**src/rtl/wb_rr_arbiter.sv**
```systemverilog
// Round-robin Wishbone arbiter: N masters share one 32-bit slave port, the bus is
// held for the owner's whole cycle, and a watchdog errors strobes that stall too long.
`timescale 1ns/1ps

module wb_rr_arbiter_lane (
   input  logic own,
   input  logic cyc,
   input  logic stb,
   input  logic rst,
   input  logic s_ack,
   input  logic s_err,
   input  logic to_fire,
   output logic req,
   output logic ack,
   output logic err
);
   assign req = cyc & stb;
   assign ack = own & s_ack & ~rst;
   assign err = own & (s_err | to_fire) & ~rst;
endmodule

module wb_rr_arbiter #(
   parameter int C_NUM_MASTERS  = 2,
   parameter int C_TIMEOUT      = 1024,
   parameter int C_TO_CNT_WIDTH = 16
) (
   input  logic                          wb_clk_i,
   input  logic                          wb_rst_i,
   input  logic [C_NUM_MASTERS-1:0]      m_cyc_i,
   input  logic [C_NUM_MASTERS-1:0]      m_stb_i,
   input  logic [C_NUM_MASTERS-1:0]      m_we_i,
   input  logic [4*C_NUM_MASTERS-1:0]    m_sel_i,
   input  logic [32*C_NUM_MASTERS-1:0]   m_adr_i,
   input  logic [32*C_NUM_MASTERS-1:0]   m_dat_i,
   output logic [31:0]                   m_dat_o,
   output logic [C_NUM_MASTERS-1:0]      m_ack_o,
   output logic [C_NUM_MASTERS-1:0]      m_err_o,
   output logic                          s_cyc_o,
   output logic                          s_stb_o,
   output logic                          s_we_o,
   output logic [3:0]                    s_sel_o,
   output logic [31:0]                   s_adr_o,
   output logic [31:0]                   s_dat_o,
   input  logic [31:0]                   s_dat_i,
   input  logic                          s_ack_i,
   input  logic                          s_err_i,
   output logic [C_NUM_MASTERS-1:0]      grant_o,
   output logic [C_TO_CNT_WIDTH-1:0]     to_count_o
);
   localparam int OW = (C_NUM_MASTERS > 1) ? $clog2(C_NUM_MASTERS) : 1;
   localparam int TW = $clog2(C_TIMEOUT);
   localparam logic [C_NUM_MASTERS-1:0] ONE = C_NUM_MASTERS'(1);

   typedef enum logic {IDLE, BUSY} state_t;

   state_t                     state;
   logic [OW-1:0]              owner, last_owner, nxt_owner;
   logic [TW-1:0]              timer;
   logic [C_TO_CNT_WIDTH-1:0]  to_count;
   logic [C_NUM_MASTERS-1:0]   req, own_vec;
   logic                       any_req, own_valid, own_cyc, own_stb, own_we;
   logic [3:0]                 own_sel;
   logic [31:0]                own_adr, own_dat;
   logic                       busy, to_cycle, to_fire, stb_gated;

   // Owner mux; an out-of-range owner leaves own_valid low and is bounced to IDLE.
   always_comb begin
      own_vec   = '0;
      own_valid = 1'b0;
      own_cyc   = 1'b0;
      own_stb   = 1'b0;
      own_we    = 1'b0;
      own_sel   = '0;
      own_adr   = '0;
      own_dat   = '0;
      for (int k = 0; k < C_NUM_MASTERS; k++) begin
         if (owner == OW'(k)) begin
            own_vec[k] = (state == BUSY);
            own_valid  = 1'b1;
            own_cyc    = m_cyc_i[k];
            own_stb    = m_stb_i[k];
            own_we     = m_we_i[k];
            own_sel    = m_sel_i[4*k +: 4];
            own_adr    = m_adr_i[32*k +: 32];
            own_dat    = m_dat_i[32*k +: 32];
         end
      end
   end

   // Lowest offset from last_owner wins, so walk the offsets from far to near.
   always_comb begin
      any_req   = 1'b0;
      nxt_owner = last_owner;
      for (int i = C_NUM_MASTERS; i >= 1; i--) begin
         if (req[OW'((int'(last_owner) + i) % C_NUM_MASTERS)]) begin
            any_req   = 1'b1;
            nxt_owner = OW'((int'(last_owner) + i) % C_NUM_MASTERS);
         end
      end
   end

   assign busy      = (state == BUSY) && own_valid;
   assign to_cycle  = busy && own_stb && (timer == TW'(C_TIMEOUT - 1));
   // A slave response in the watchdog cycle takes precedence over the timeout error.
   assign to_fire   = to_cycle && !s_ack_i && !s_err_i;
   assign stb_gated = busy && own_stb && !to_cycle;

   assign s_cyc_o    = busy && own_cyc && !wb_rst_i;
   assign s_stb_o    = stb_gated && !wb_rst_i;
   assign s_we_o     = own_we;
   assign s_sel_o    = own_sel;
   assign s_adr_o    = own_adr;
   assign s_dat_o    = own_dat;
   assign m_dat_o    = s_dat_i;
   assign to_count_o = to_count;

   for (genvar k = 0; k < C_NUM_MASTERS; k++) begin : g_lane
      wb_rr_arbiter_lane u_lane (
         .own     (own_vec[k]),
         .cyc     (m_cyc_i[k]),
         .stb     (m_stb_i[k]),
         .rst     (wb_rst_i),
         .s_ack   (s_ack_i),
         .s_err   (s_err_i),
         .to_fire (to_fire),
         .req     (req[k]),
         .ack     (m_ack_o[k]),
         .err     (m_err_o[k])
      );
   end

   always_ff @(posedge wb_clk_i) begin
      if (wb_rst_i) begin
         state      <= IDLE;
         owner      <= '0;
         last_owner <= OW'(C_NUM_MASTERS - 1);
         grant_o    <= '0;
         timer      <= '0;
         to_count   <= '0;
      end else begin
         if (to_fire && (to_count != '1))
            to_count <= to_count + C_TO_CNT_WIDTH'(1);
         case (state)
            IDLE: begin
               timer <= '0;
               if (any_req) begin
                  owner   <= nxt_owner;
                  grant_o <= ONE << nxt_owner;
                  state   <= BUSY;
               end
            end
            BUSY: begin
               if (!own_valid) begin
                  state   <= IDLE;
                  grant_o <= '0;
                  timer   <= '0;
               end else if (!own_cyc) begin
                  last_owner <= owner;
                  state      <= IDLE;
                  grant_o    <= '0;
                  timer      <= '0;
               end else if (to_cycle || !stb_gated || s_ack_i || s_err_i) begin
                  timer <= '0;
               end else begin
                  timer <= timer + TW'(1);
               end
            end
            default: begin
               state   <= IDLE;
               grant_o <= '0;
               timer   <= '0;
            end
         endcase
      end
   end
endmodule

```
**config.mk**
```make
export PLATFORM = ihp-sg13g2
export DESIGN_NAME = wb_rr_arbiter
export DESIGN_NICKNAME = d
export VERILOG_FILES = /design/src/rtl/wb_rr_arbiter.sv
export SDC_FILE = /design/constraint.sdc
export NUM_CORES = 1
export LEC_CHECK = 0
export BUFFER_PORTS_ARGS = -buffer_cell sg13g2_buf_1
export CORE_ASPECT_RATIO = 1.1
export CORE_MARGIN = 20
export CORE_UTILIZATION = 31
export CTS_CLUSTER_SIZE = 6
export DETAILED_ROUTE_END_ITERATION = 10
export MAX_ROUTING_LAYER = Metal4
export PLACE_DENSITY_LB_ADDON = 0.08
export SLEW_MARGIN = 20
export SYNTH_ARGS = -nofsm -noshare
export SYNTH_HDL_FRONTEND = slang
export SYNTH_SLANG_ARGS = --single-unit
```
**constraint.sdc**
```tcl
create_clock -name wb_clk_i -period 2.7 [get_ports wb_clk_i]
set_clock_uncertainty 0.2 [all_clocks]
set_input_delay 0 -clock wb_clk_i [delete_from_list [all_inputs] [get_ports wb_clk_i]]
set_output_delay 0 -clock wb_clk_i [all_outputs]
set_load 0.05 [all_outputs]
```
[Word-level counts from Yosys, hierarchy flattened]
Cells that the tools add are included.
Cells by class
  shift-type cells: 1
  muxes and demuxes: 25
  add/sub/neg operators: 4
  eq/ne operators: 4
  $lt $le $gt $ge: 2
  reduce and logical (&&, ||, !) cells: 20
  bitwise gates (word level): 13
Operators by type and width (number)
  32-bit 2-to-1 mux: 2
  10-bit 2-to-1 mux: 2
  10-bit case mux with 2 select lines: 1
  16-bit by 1-bit adder with 16-bit output (second input constant): 1
  16-bit inequality test (second input constant): 1
  1-bit 2-to-1 mux: 15
  10-bit by 1-bit adder with 10-bit output (second input constant): 1
  10-bit equality test (second input constant): 1
  1-bit AND: 9
  1-bit logical AND: 9
  1-bit by 3-bit < comparator with 1-bit output (second input constant): 2
  2-bit AND reduction: 3
  1-bit zero test: 5
  2-bit 2-to-1 mux: 2
  4-bit 2-to-1 mux: 1
  2-bit inequality test (second input constant): 2
  2-bit case mux with 2 select lines: 1
  1-bit logical OR: 3
  1-bit NOT: 3
  1-bit adder (second input constant): 2
  1-bit case mux with 2 select lines: 1
  1-bit by 1-bit left shift with 2-bit output (first input constant): 1
  1-bit bitwise OR: 1
Storage, ports and cells
  output and inout port bits: 125
  logic and storage cells: 75
  register bits after elaboration: 31
  input port bits: 178

[Longest topological paths before layout]
Gate-level depths: netlist of the first run.
  depth after elaboration: 12
  depth in mapped cells: 7
  gate-level depth less buffers: 5

[Modules after synthesis]
Synthesis of the first run repeated with hierarchy kept, for this count alone.
Unflattened totals
  cells, all modules: 300
  area, all modules: 4668.4 um2
By module, submodules not included
  wb_rr_arbiter: times used 1, area each 4566.8 um2, sequential area each 1518.7 um2, cells an instance 290
  wb_rr_arbiter_lane: times used 2, area each 50.8 um2, sequential area each 0.0 um2, cells an instance 5

[Least setup slack after synthesis of the first run]
Ideal clock, no wire load.
  path type: register to register
  from: register to_count[1], in the netlist to_count_o[1]
  to: register to_count[14], in the netlist to_count_o[14]
  setup time: 122 ps
  path buffers: 0
  stages on the path, launching flop included: 6
  setup slack: 1086 ps
  arrival time: 1292 ps
  path through: dfrbpq_1 nand4_1 nor3_2 nand3_1 nor2_1 mux2_1
On the way
  word-level cells in the longest chain between the ends: 2
  elaborated cells on any way between the ends: 3
  those cells by class: 1 x add/sub; 1 x eq/ne; 1 x reduce/logical
Ends and longest elaborated chain
  from (decl): RTL line 59  | logic [C_TO_CNT_WIDTH-1:0] to_count;
  from (signal assigned): RTL line 142  | to_count <= to_count + C_TO_CNT_WIDTH'(1);
  parallel branches: the longest is 2 deep, another holds 16-bit by 1-bit adder with 16-bit output
Several ways; the timed one is not identified.
A chain may end at the register's enable or synchronous reset.

[Final worst setup path of the first run]
  from: register owner
  to: output s_adr_o[23]
On the way
  word-level cells in the longest chain between the ends: 1
Ends and longest elaborated chain
  from (decl): RTL line 57  | logic [OW-1:0] owner, last_owner, nxt_owner;
  from (signal assigned): RTL line 147  | owner <= nxt_owner;
  32-bit 2-to-1 mux: RTL line 77  | if (owner == OW'(k)) begin
  to (decl): RTL line 42  | output logic [31:0] s_adr_o,
No other way between the ends.

==> impl_results.md, run 1 <==
* Post-Place Cells at 539
* Gates resized, CTS repair at 0
* Switching Fraction at 0.291
* Post-Synthesis Cells at 305
* Worst hold path cell count at 6
* Number of DRC markers after the initial detailed-route iteration at 117
* Number of hold violations in the final report at 0
* Sum of negative setup slack at 0 ps
* Setup violations, final at 0
* Final std cells w/o fill at 590
* Effective utilization at floorplan at 0.321
* Via count of the first global-routing pass at 2972
* CTS Root Cell: sg13g2_buf_4
* First-pass GRT wire length at 25900 µm
* Syn_area_per_cell at 15.2 µm²
* Final critical-path required period at 2000 ps
* Flop pwr share at 0.503
* Core area at 14500 µm²
* CTS max path bufs at 2
* Count of port buffers added during placement at 238
* Area enclosed by the die boundary at 26400 µm²
* Switching power at 0.000363 W
* Crit end category: output pin
* Number of max-fanout violations in the final report at 0
* Most area-consuming cells after synthesis: sg13g2_dfrbpq_1, sg13g2_mux2_1, sg13g2_buf_1
* Slew Viols, Final at 0
* Die extent in y at 168 µm
* H-tree depth at 3
* Unique cell type count in the Yosys netlist at 29
* Synthesis-to-finish area growth at 53.8%
* Die W at 157 µm
* Unrepaired setup endpoints after global routing: no
* Most common library cell in the layout ignoring fill and taps: sg13g2_buf_1
* Power density cells at 174 nW/µm²
* Pin count of the biggest net entering global routing at 9
* Total routing resource utilization after global routing at 0.128
* Sinks on the clock net at 31
* Worst Setup Path Type: flip-flop to output pin
* Leakage power at 497 nW
* Boundary Pins at 303
* Share of post-route cells with drive strength above 1 at 0.0271
* DR vias/cell at 5.21
* Clock latency at the later pin of the worst-skew pair at 220 ps
* Via count of the routed design at 3071
* Data arrival, critical path at 1800 ps
* Clock transition at path regs at 40 ps
* Antenna violation net count after detailed routing at 0
* Commonest cells after routing, fill and taps aside: sg13g2_buf_1, sg13g2_mux2_1, sg13g2_dlygate4sd3_1
* CTS tree: done
* Share of power burned in combinational logic at 0.311
* Cell Rows at 33
* Portion of the post-synthesis area used by sequential elements at 0.327
* Biggest cell delay along the critical path at 270 ps
* Cell chain of the critical path: buf_1 -> buf_1 -> buf_1 -> buf_1 -> mux2_1 -> buf_1
* Number of max-capacitance violations reported at 0
* Share of the synthesized area in the top cell type at 0.327
* Internal power contribution at 0.000885 W
* Actual slew at the worst max-slew pin at 391 ps
* HPWL after detailed placement at 15200 µm
* Total overflow reported by the global router at 0
* Routed wire length per instance at 32.9 µm
* Synth warn at 1
* Cell seen most often among critical-path stages: sg13g2_buf_1
* Run status: finished, final reports clean
* N_taps at 0
* Class of the tightest hold or removal check: input port to flip-flop
* Worst path slowest cell: sg13g2_buf_1
* Worst r2r path cells at 6
* Worst path required time at 2500 ps
* Post-synth top area cell: sg13g2_dfrbpq_1
* Total of flip-flops plus latches after synthesis at 31
* Fraction of power consumed by the clock network at 0.186
* Antenna violations before repair at 0
* Fraction of the cycle the final worst path needs at 0.742
* Highest Clock Rate at 499 MHz
* Top fanout value on the critical path at 8
* Area of the mapped netlist at 4650 µm²
* Largest voltage drop on the vdd net at 0.00131 V
* DRT Pass-1 Iters at 4
* DRC violation count after routing at 0
* Number of CTS-inserted buffers at 9
* Max transition margin at 0.844
* Antenna Cells at 0
* Routed WL at 19400 µm
* Critical Path Start Type: flip-flop
* Final weighted congestion in routability-driven placement at 0.804
* Count of nets after finishing at 769
per-stage QoR:
stage	setup WS, ps	power (W)	utilization	area, µm²	hold slack, ps
finish	697	0.00125	0.493	7150	15.6
global route	583	0.00130	0.493	7150	36.3
CTS	684	0.00126	0.493	7150	13.6
detailed placement	938	0.000938	0.438	6340	-200
global placement	995	0.000937	0.438	6340	-200
floorplan	1090	0.000886	-	4870	-40.9
final timing paths:
check	startpoint	end	slack (ps)
worst min register to register	timer[9]	timer[9]	100
worst min-delay path	m_stb_i[1]	to_count_o[3]	20
worst max register to register	timer[0]	to_count_o[5]	1020
worst max-delay path	owner	s_adr_o[23]	700
cells in the mapped netlist:
library cell,number
sg13g2_a21o_1,1
sg13g2_o21ai_1,6
sg13g2_or3_1,2
sg13g2_and4_1,1
sg13g2_mux2_1,79
sg13g2_or4_1,1
sg13g2_nor4_2,1
sg13g2_or2_1,1
sg13g2_a21oi_1,13
sg13g2_nand2_1,12
sg13g2_nor2b_1,5
sg13g2_xor2_1,9
sg13g2_tiehi,1
sg13g2_and2_1,2
sg13g2_nand2_2,1
sg13g2_nand4_1,8
sg13g2_nor3_1,8
sg13g2_nor3_2,3
sg13g2_or3_2,1
sg13g2_nor2_2,1
sg13g2_and3_1,3
sg13g2_nand2b_1,2
sg13g2_buf_2,1
sg13g2_nor2_1,37
sg13g2_nand3_1,9
sg13g2_dfrbpq_1,31
sg13g2_xnor2_1,3
sg13g2_buf_1,50
sg13g2_inv_1,13
sequential cells by signal, indices dropped and copies added, names as in the netlist:
signal and count:
state 1, to_count_o 16, owner 1, grant_o 2
last_owner 1, timer 10
area by class of cell:
type                            count  area [µm²]
Clock buffer                        9         131
Clock inverter                      1        5.44
Fill cell                         863        7340
Inverter                           13        70.8
Multi-Input combinational cell    209        2680
Sequential cell                    31        1520
Tie cell                           31         225
Timing Repair Buffer              296        2520
critical path: cells and delay by family (launching register included):
kind / cells / cell delay, ps
multiplexers: 1 / 230
buffers and inverters: 5 / 1140
flip-flops: 1 / 220
timing repair:
| action | in CTS | in global routing |
|---|---|---|
| setup buffers | 0 | 0 |
| hold endpoints to repair | 42 | 0 |
| hold buffers | 41 | 0 |
power by group through the flow:
stage          clock, W  sequential (W)  combinational [W]
2_1_floorplan         0        0.000637           0.000249
3_3_place_gp          0        0.000634           0.000302
3_5_place_dp          0        0.000634           0.000303
4_1_cts        0.000244        0.000627           0.000385
5_1_grt        0.000265        0.000627           0.000406
6_report       0.000232        0.000628           0.000388
cell families after synthesis:
family / after synthesis / share of synthesized area
and+or+nand+nor: 98 / 0.191
muxes: 79 / 0.308
buffers and inverters: 64 / 0.0952
DFF: 31 / 0.327
AOI/OAI and AO/OA: 20 / 0.0398
xor gates and xnor gates: 12 / 0.0375
other: 1 / 0.00156
layer usage:
layer	wire (µm)	GRT usage	vias up	share of wire
Metal3	9570	0.151	78	0.49
Metal2	9240	0.219	1418	0.48
Metal5	0	-	-	0
Metal1	-	-	1575	-
Metal4	596	0.00790	0	0.031
(Power assumes the default switching activity.)
==> inputs of run 2 (changes only) <==
ABC_AREA = 1   (was not set)
clock period = 1.7 ns   (was 2.7 ns; I/O delays follow)
==> run 2 against run 1 <==
  * The run now ends with hold timing unresolved
  * Synthesized cell count increased by 4.6%
  * Synthesized area increased by 0.27%
  * Utilization increased by 4.2 points
  * Clock power increased by 81%
  * Sequential power grew 58%
  * Critical path type is now flip-flop to flip-flop
  * Non-clock buffer count up 32
  * Power grew 72%
  * Largest power group unchanged
  * Global-route usage rose by 0.40 points
  * Sequential share of layout area is 1.6 points lower
==> impl_results.md, run 2 <==
* Number of CTS-inserted buffers at 9
* Routed WL at 19900 µm
* Critical Path Start Type: flip-flop
* Final weighted congestion in routability-driven placement at 0.754
* Final critical-path required period at 1670 ps
* Sinks on the clock net at 31
* Die extent in y at 169 µm
* Share of post-route cells with drive strength above 1 at 0.124
* Area enclosed by the die boundary at 26500 µm²
* Synth warn at 1
* Largest voltage drop on the vdd net at 0.00259 V
* Number of max-capacitance violations reported at 0
* Number of hold violations in the final report at 1
* Clock latency at the later pin of the worst-skew pair at 220 ps
* CTS tree: done
* Slack of the worst reg-to-reg path at 30 ps
* Via count of the first global-routing pass at 3251
* Number of DRC markers after the initial detailed-route iteration at 120
* Post-Synthesis Cells at 319
* Total overflow reported by the global router at 0
* Post-Place Cells at 573
* Portion of the post-synthesis area used by sequential elements at 0.326
* Post-synth top area cell: sg13g2_dfrbpq_1
* DRT Pass-1 Iters at 6
* Violations in the final reports: hold timing
* N_taps at 0
* Count of port buffers added during placement at 238
* Data arrival, critical path at 1580 ps
* Max transition margin at 0.893
* Total of flip-flops plus latches after synthesis at 31
* Count of nets after finishing at 816
* Share of the synthesized area in the top cell type at 0.326
* Die W at 157 µm
* Core area at 14500 µm²
* DRC violation count after routing at 0
* Syn_area_per_cell at 14.6 µm²
* Top flip-flop cell by instance count after synthesis: sg13g2_dfrbpq_1
* Antenna violation net count after detailed routing at 0
* Sequential cell area at 1530 µm²
* Pin count of the biggest net entering global routing at 9
* Cell Rows at 33
* Number of max-fanout violations in the final report at 0
* Most common library cells after synthesis: sg13g2_mux2_1, sg13g2_buf_1, sg13g2_dfrbpq_1
* Antenna violations before repair at 0
* Total power after layout at 0.00215 W
* Most common library cell in the layout ignoring fill and taps: sg13g2_buf_1
* CTS max path bufs at 2
* Actual slew at the worst max-slew pin at 268 ps
* Antenna Cells at 0
* H-tree depth at 3
* Min-delay src: s_err_i
* Most area-consuming cells after synthesis: sg13g2_dfrbpq_1, sg13g2_mux2_1, sg13g2_buf_1
* Final std cells w/o fill at 643
* Slew Viols, Final at 0
* Unrepaired setup endpoints after global routing: yes
* Highest Clock Rate at 599 MHz
* Worst Setup Path Type: flip-flop to flip-flop
* Leakage power at 469 nW
* Setup violations, final at 0
* Worst hold slack at -2.49 ps
* Effective utilization at floorplan at 0.320
* Total routing resource utilization after global routing at 0.132
* Fill count at 851
* Clock transition at path regs at 40 ps
* Max FFs per register at 16
* Class of the tightest hold or removal check: input port to flip-flop
* Fraction of the cycle the final worst path needs at 0.982
* CP startpoint: timer[0]
* Final Util at 0.536
* Commonest cells after routing, fill and taps aside: sg13g2_buf_1, sg13g2_mux2_1, sg13g2_dlygate4sd3_1
* CTS Root Cell: sg13g2_buf_4
* Crit end category: flip-flop
* Worst reg2reg path startpoint: timer[0]
* Worst path required time at 1610 ps
* Synthesis-to-finish area growth at 67.3%
* Power density cells at 276 nW/µm²
* Unique cell type count in the Yosys netlist at 27
* Multi-input logic area at 2680 µm²
* Via count of the routed design at 3216
* HPWL after detailed placement at 14800 µm
* DR vias/cell at 5.00
* Routed wire length per instance at 30.9 µm
* Top fanout value on the critical path at 4
* Most instantiated library cell after synthesis: sg13g2_mux2_1
* First-pass GRT wire length at 27100 µm
* Boundary Pins at 303
* Area of the mapped netlist at 4660 µm²
* Run status: finished, violations left
==> run 2: logic make-up (layout without fill, tap and decap cells) <==
logic type             Yosys count  in the layout  share of synthesized area
XOR/XNOR                        13             13                     0.0405
multiplexers                    70             70                      0.272
AND/OR/NAND/NOR                102            102                      0.196
AO/OA/AOI/OAI                   24             24                     0.0471
other                            1             31                    0.00156
flip-flops                      31             31                      0.326
buffers and inverters           78            372                      0.116
==> run 2: path summary, 6_finish.rpt <==
kind | to | depth (start not counted)
setup / recovery | to_count_o[1] | 14
setup reg to reg | to_count_o[1] | 14
hold reg to reg | timer[0] | 1
hold / removal | to_count_o[9] | 6
==> run 2: critical path: stages, from the launching register on <==
cell and delay [ps]:
sg13g2_dfrbpq_2 200, sg13g2_nand2_2 60, sg13g2_nor2b_2 70, sg13g2_nand2_2 70, sg13g2_nor2b_2 70, sg13g2_nand2_2 70
sg13g2_nor3_2 100, sg13g2_nand3_1 140, sg13g2_nor2_2 110, sg13g2_buf_8 100, sg13g2_buf_8 60, sg13g2_nand2_2 70
sg13g2_buf_8 100, sg13g2_a21oi_1 80, sg13g2_nor2_2 40
==> run 2: layout make-up <==
cell class	count	area share
inverter	28	0.0202
sequential	31	0.196
clock buffer	15	0.0223
timing repair buffer	328	0.389
multi-input combinational	209	0.343
tie	31	0.0289
clock inverter	1	0.000698
==> run 2: what timing repair did <==
item / in CTS / in global routing
hold endpoints to repair: 47 / 0
endpoints found under the setup margin: 10 / 31
setup buffers: 1 / 13
resized for setup: 11 / 39
hold buffers: 40 / 0
pin swaps: 2 / 14
==> run 2: routing by layer <==
layer | vias up | GRT usage | wire (µm)
Metal4 | 0 | 0.00531 | 749
Metal5 | - | - | 0
Metal3 | 98 | 0.152 | 9420
Metal2 | 1455 | 0.234 | 9710
Metal1 | 1663 | - | -
==> run 2: power breakdown <==
group          internal (W)  switching [W]
logic              0.000272       0.000465
clock network      0.000235       0.000184
registers          0.000991     0.00000248
==> run 2: stage by stage <==
stage / area, µm² / setup TNS [ps] / setup WS [ps]
3_3_place_gp: 6630 / 0 / 15.4
6_report: 7800 / 0 / 29.9
3_5_place_dp: 6630 / 0 / 24.8
2_1_floorplan: 4890 / 0 / 34.4
5_1_grt: 7800 / -1060 / -96.2
4_1_cts: 7520 / 0 / 13.5
==> inputs of run 3 (changes only) <==
ABC_AREA = not set   (was 1)
==> run 3 against run 2 <==
  * The flow now finishes without violations
  * Critical endpoint is now timer[7]
  * Die area decreased by 0.21%
  * Sequential share of layout area increased by 1.1 points
  * Highest routed layer unchanged
  * Global-route usage increased by 0.15 points
  * Largest power group unchanged
  * Combinational power decreased by 13%
  * Non-clock buffer count decreased by 27
  * Sequential power about the same
==> impl_results.md, run 3 (synthesized netlist as in run 1, its figures left out) <==
* Busiest layer in global routing: Metal2
* Die extent in y at 168 µm
* Via count of the first global-routing pass at 3079
* Fraction of the cycle the final worst path needs at 0.952
* Fin worst setup slack at 82.0 ps
* DR vias/cell at 5.21
* Min-delay src: m_stb_i[1]
* H-tree depth at 3
* Worst reg2reg path startpoint: owner
* Worst Setup Path Type: input port to flip-flop
* Unrepaired setup endpoints after global routing: no
* Worst r2r path cells at 6
* Final weighted congestion in routability-driven placement at 0.812
* N_taps at 0
* Sinks on the clock net at 31
* Worst hold path cell count at 5
* Core area at 14500 µm²
* Data arrival, critical path at 1510 ps
* Routed WL at 19900 µm
* Clock transition at path regs at 40 ps
* CTS max path bufs at 2
* Top Family by Delay on Critical Path: buffers and inverters
* Number of hold violations in the final report at 0
* Metal2 Usage GRT at 0.232
* Effective utilization at floorplan at 0.321
* Min-Delay Endpoint: timer[5]
* Worst hold slack at 15.3 ps
* Final Util at 0.507
* Actual slew at the worst max-slew pin at 288 ps
* Worst reg2reg path endpoint: to_count_o[5]
* Most common library cell in the layout ignoring fill and taps: sg13g2_buf_1
* Boundary Pins at 303
* Run status: finished, final reports clean
* Final critical-path required period at 1620 ps
* First-pass GRT wire length at 27000 µm
* CTS tree: done
* Clock latency at the later pin of the worst-skew pair at 220 ps
* Max FFs per register at 16
* Max transition margin at 0.885
* Number of buffers and inverters on the critical path at 4
* Placed Area at 6540 µm²
* Antenna violations before repair at 0
* CTS Root Cell: sg13g2_buf_4
* Cell chain of the critical path: dlygate4sd3_1 -> buf_1 -> nor2_1 -> dlygate4sd3_1 -> nand3_1 -> or3_2 -> buf_1 -> nor2_1
* Crit end category: flip-flop
* Worst path slowest cell: sg13g2_dlygate4sd3_1
* Antenna Cells at 0
* Area enclosed by the die boundary at 26400 µm²
* Worst path required time at 1600 ps
* Critical Path Start Type: input port
* Routed wire length per instance at 33.5 µm
* Share of post-route cells with drive strength above 1 at 0.0521
* Setup violations, final at 0
* Fill count at 854
* Post-route cell area at 7350 µm²
* Count of nets after finishing at 774
* Slack of the worst reg-to-reg path at 190 ps
* DRT Pass-1 Iters at 4
* Number of CTS-inserted buffers at 9
* Biggest cell delay along the critical path at 390 ps
* Total overflow reported by the global router at 0
* Grt Metal4 use at 0.0113
* Number of DRC markers after the initial detailed-route iteration at 182
* Antenna violation net count after detailed routing at 0
* Worst slack at placement at 212 ps
* Die W at 157 µm
* Sum of negative setup slack at 0 ps
* Largest voltage drop on the vdd net at 0.00249 V
* Commonest cells after routing, fill and taps aside: sg13g2_buf_1, sg13g2_mux2_1, sg13g2_dlygate4sd3_1
* Number of max-capacitance violations reported at 0
* Pin count of the biggest net entering global routing at 9
* HPWL after detailed placement at 15600 µm
* Cell Rows at 33
* Synthesis-to-finish area growth at 58.1%
* Slew Viols, Final at 0
* Top fanout value on the critical path at 8
* DRC violation count after routing at 0
* Total routing resource utilization after global routing at 0.134
* Highest Clock Rate at 618 MHz
* Metal3 Usage GRT at 0.152
* Class of the tightest hold or removal check: input port to flip-flop
* Power density cells at 274 nW/µm²
* Count of port buffers added during placement at 238
* Number of max-fanout violations in the final report at 0
* Leakage power at 490 nW
* Via count of the routed design at 3100
run 3: worst max-delay path by stage:
| stage | cells past startpoint | from | end |
|---|---|---|---|
| 2_1_floorplan | 5 | to_count_o[1] | to_count_o[14] |
| 5_1_grt | 4 | owner | s_dat_o[2] |
| 3_3_place_gp | 6 | timer[0] | to_count_o[0] |
| 4_1_cts | 6 | owner | m_err_o[0] |
| 6_report | 8 | s_err_i | timer[7] |
| 3_5_place_dp | 6 | timer[0] | timer[2] |
run 3: worst min-delay path: cells and delay by family:
kind | cells | cell delay (ps)
simple gates | 3 | 230
mux | 1 | 130
buf+inv | 1 | 50
run 3: layer usage:
metal	wire length, µm	share of wire	up-vias
Metal1	-	-	1586
Metal2	9400	0.47	1420
Metal3	9610	0.48	94
Metal4	940	0.047	0
Metal5	0	0	-
run 3: per-stage QoR:
stage	power [W]	cells
floorplan	0.00141	335
global placement	0.00151	543
detailed placement	0.00151	543
CTS	0.00202	594
global route	0.00208	595
finish	0.00201	595
run 3: power breakdown:
| part | total [W] | switching, W | internal [W] |
|---|---|---|---|
| clock network | 0.000371 | 0.000176 | 0.000195 |
| logic | 0.000645 | 0.000406 | 0.000239 |
| registers | 0.000997 | 0.00000350 | 0.000993 |
run 3: cell type report:
| type | count | area (µm²) | area share |
|---|---|---|---|
| multi-input combinational | 209 | 2680 | 0.365 |
| tie | 31 | 225 | 0.0306 |
| inverter | 13 | 70.8 | 0.00963 |
| timing repair buffer | 301 | 2720 | 0.370 |
| clock inverter | 1 | 5.44 | 0.000741 |
| clock buffer | 9 | 131 | 0.0178 |
| sequential | 31 | 1520 | 0.207 |
run 3: what timing repair did:
item | 4_1_cts | 5_1_grt
pin swaps | 0 | 1
gates resized for setup | 2 | 3
setup buffers | 0 | 2
gates cloned | 0 | 0
hold buffers | 41 | 0
endpoints found under the setup margin | 10 | 26
endpoints found under the hold margin | 47 | 0
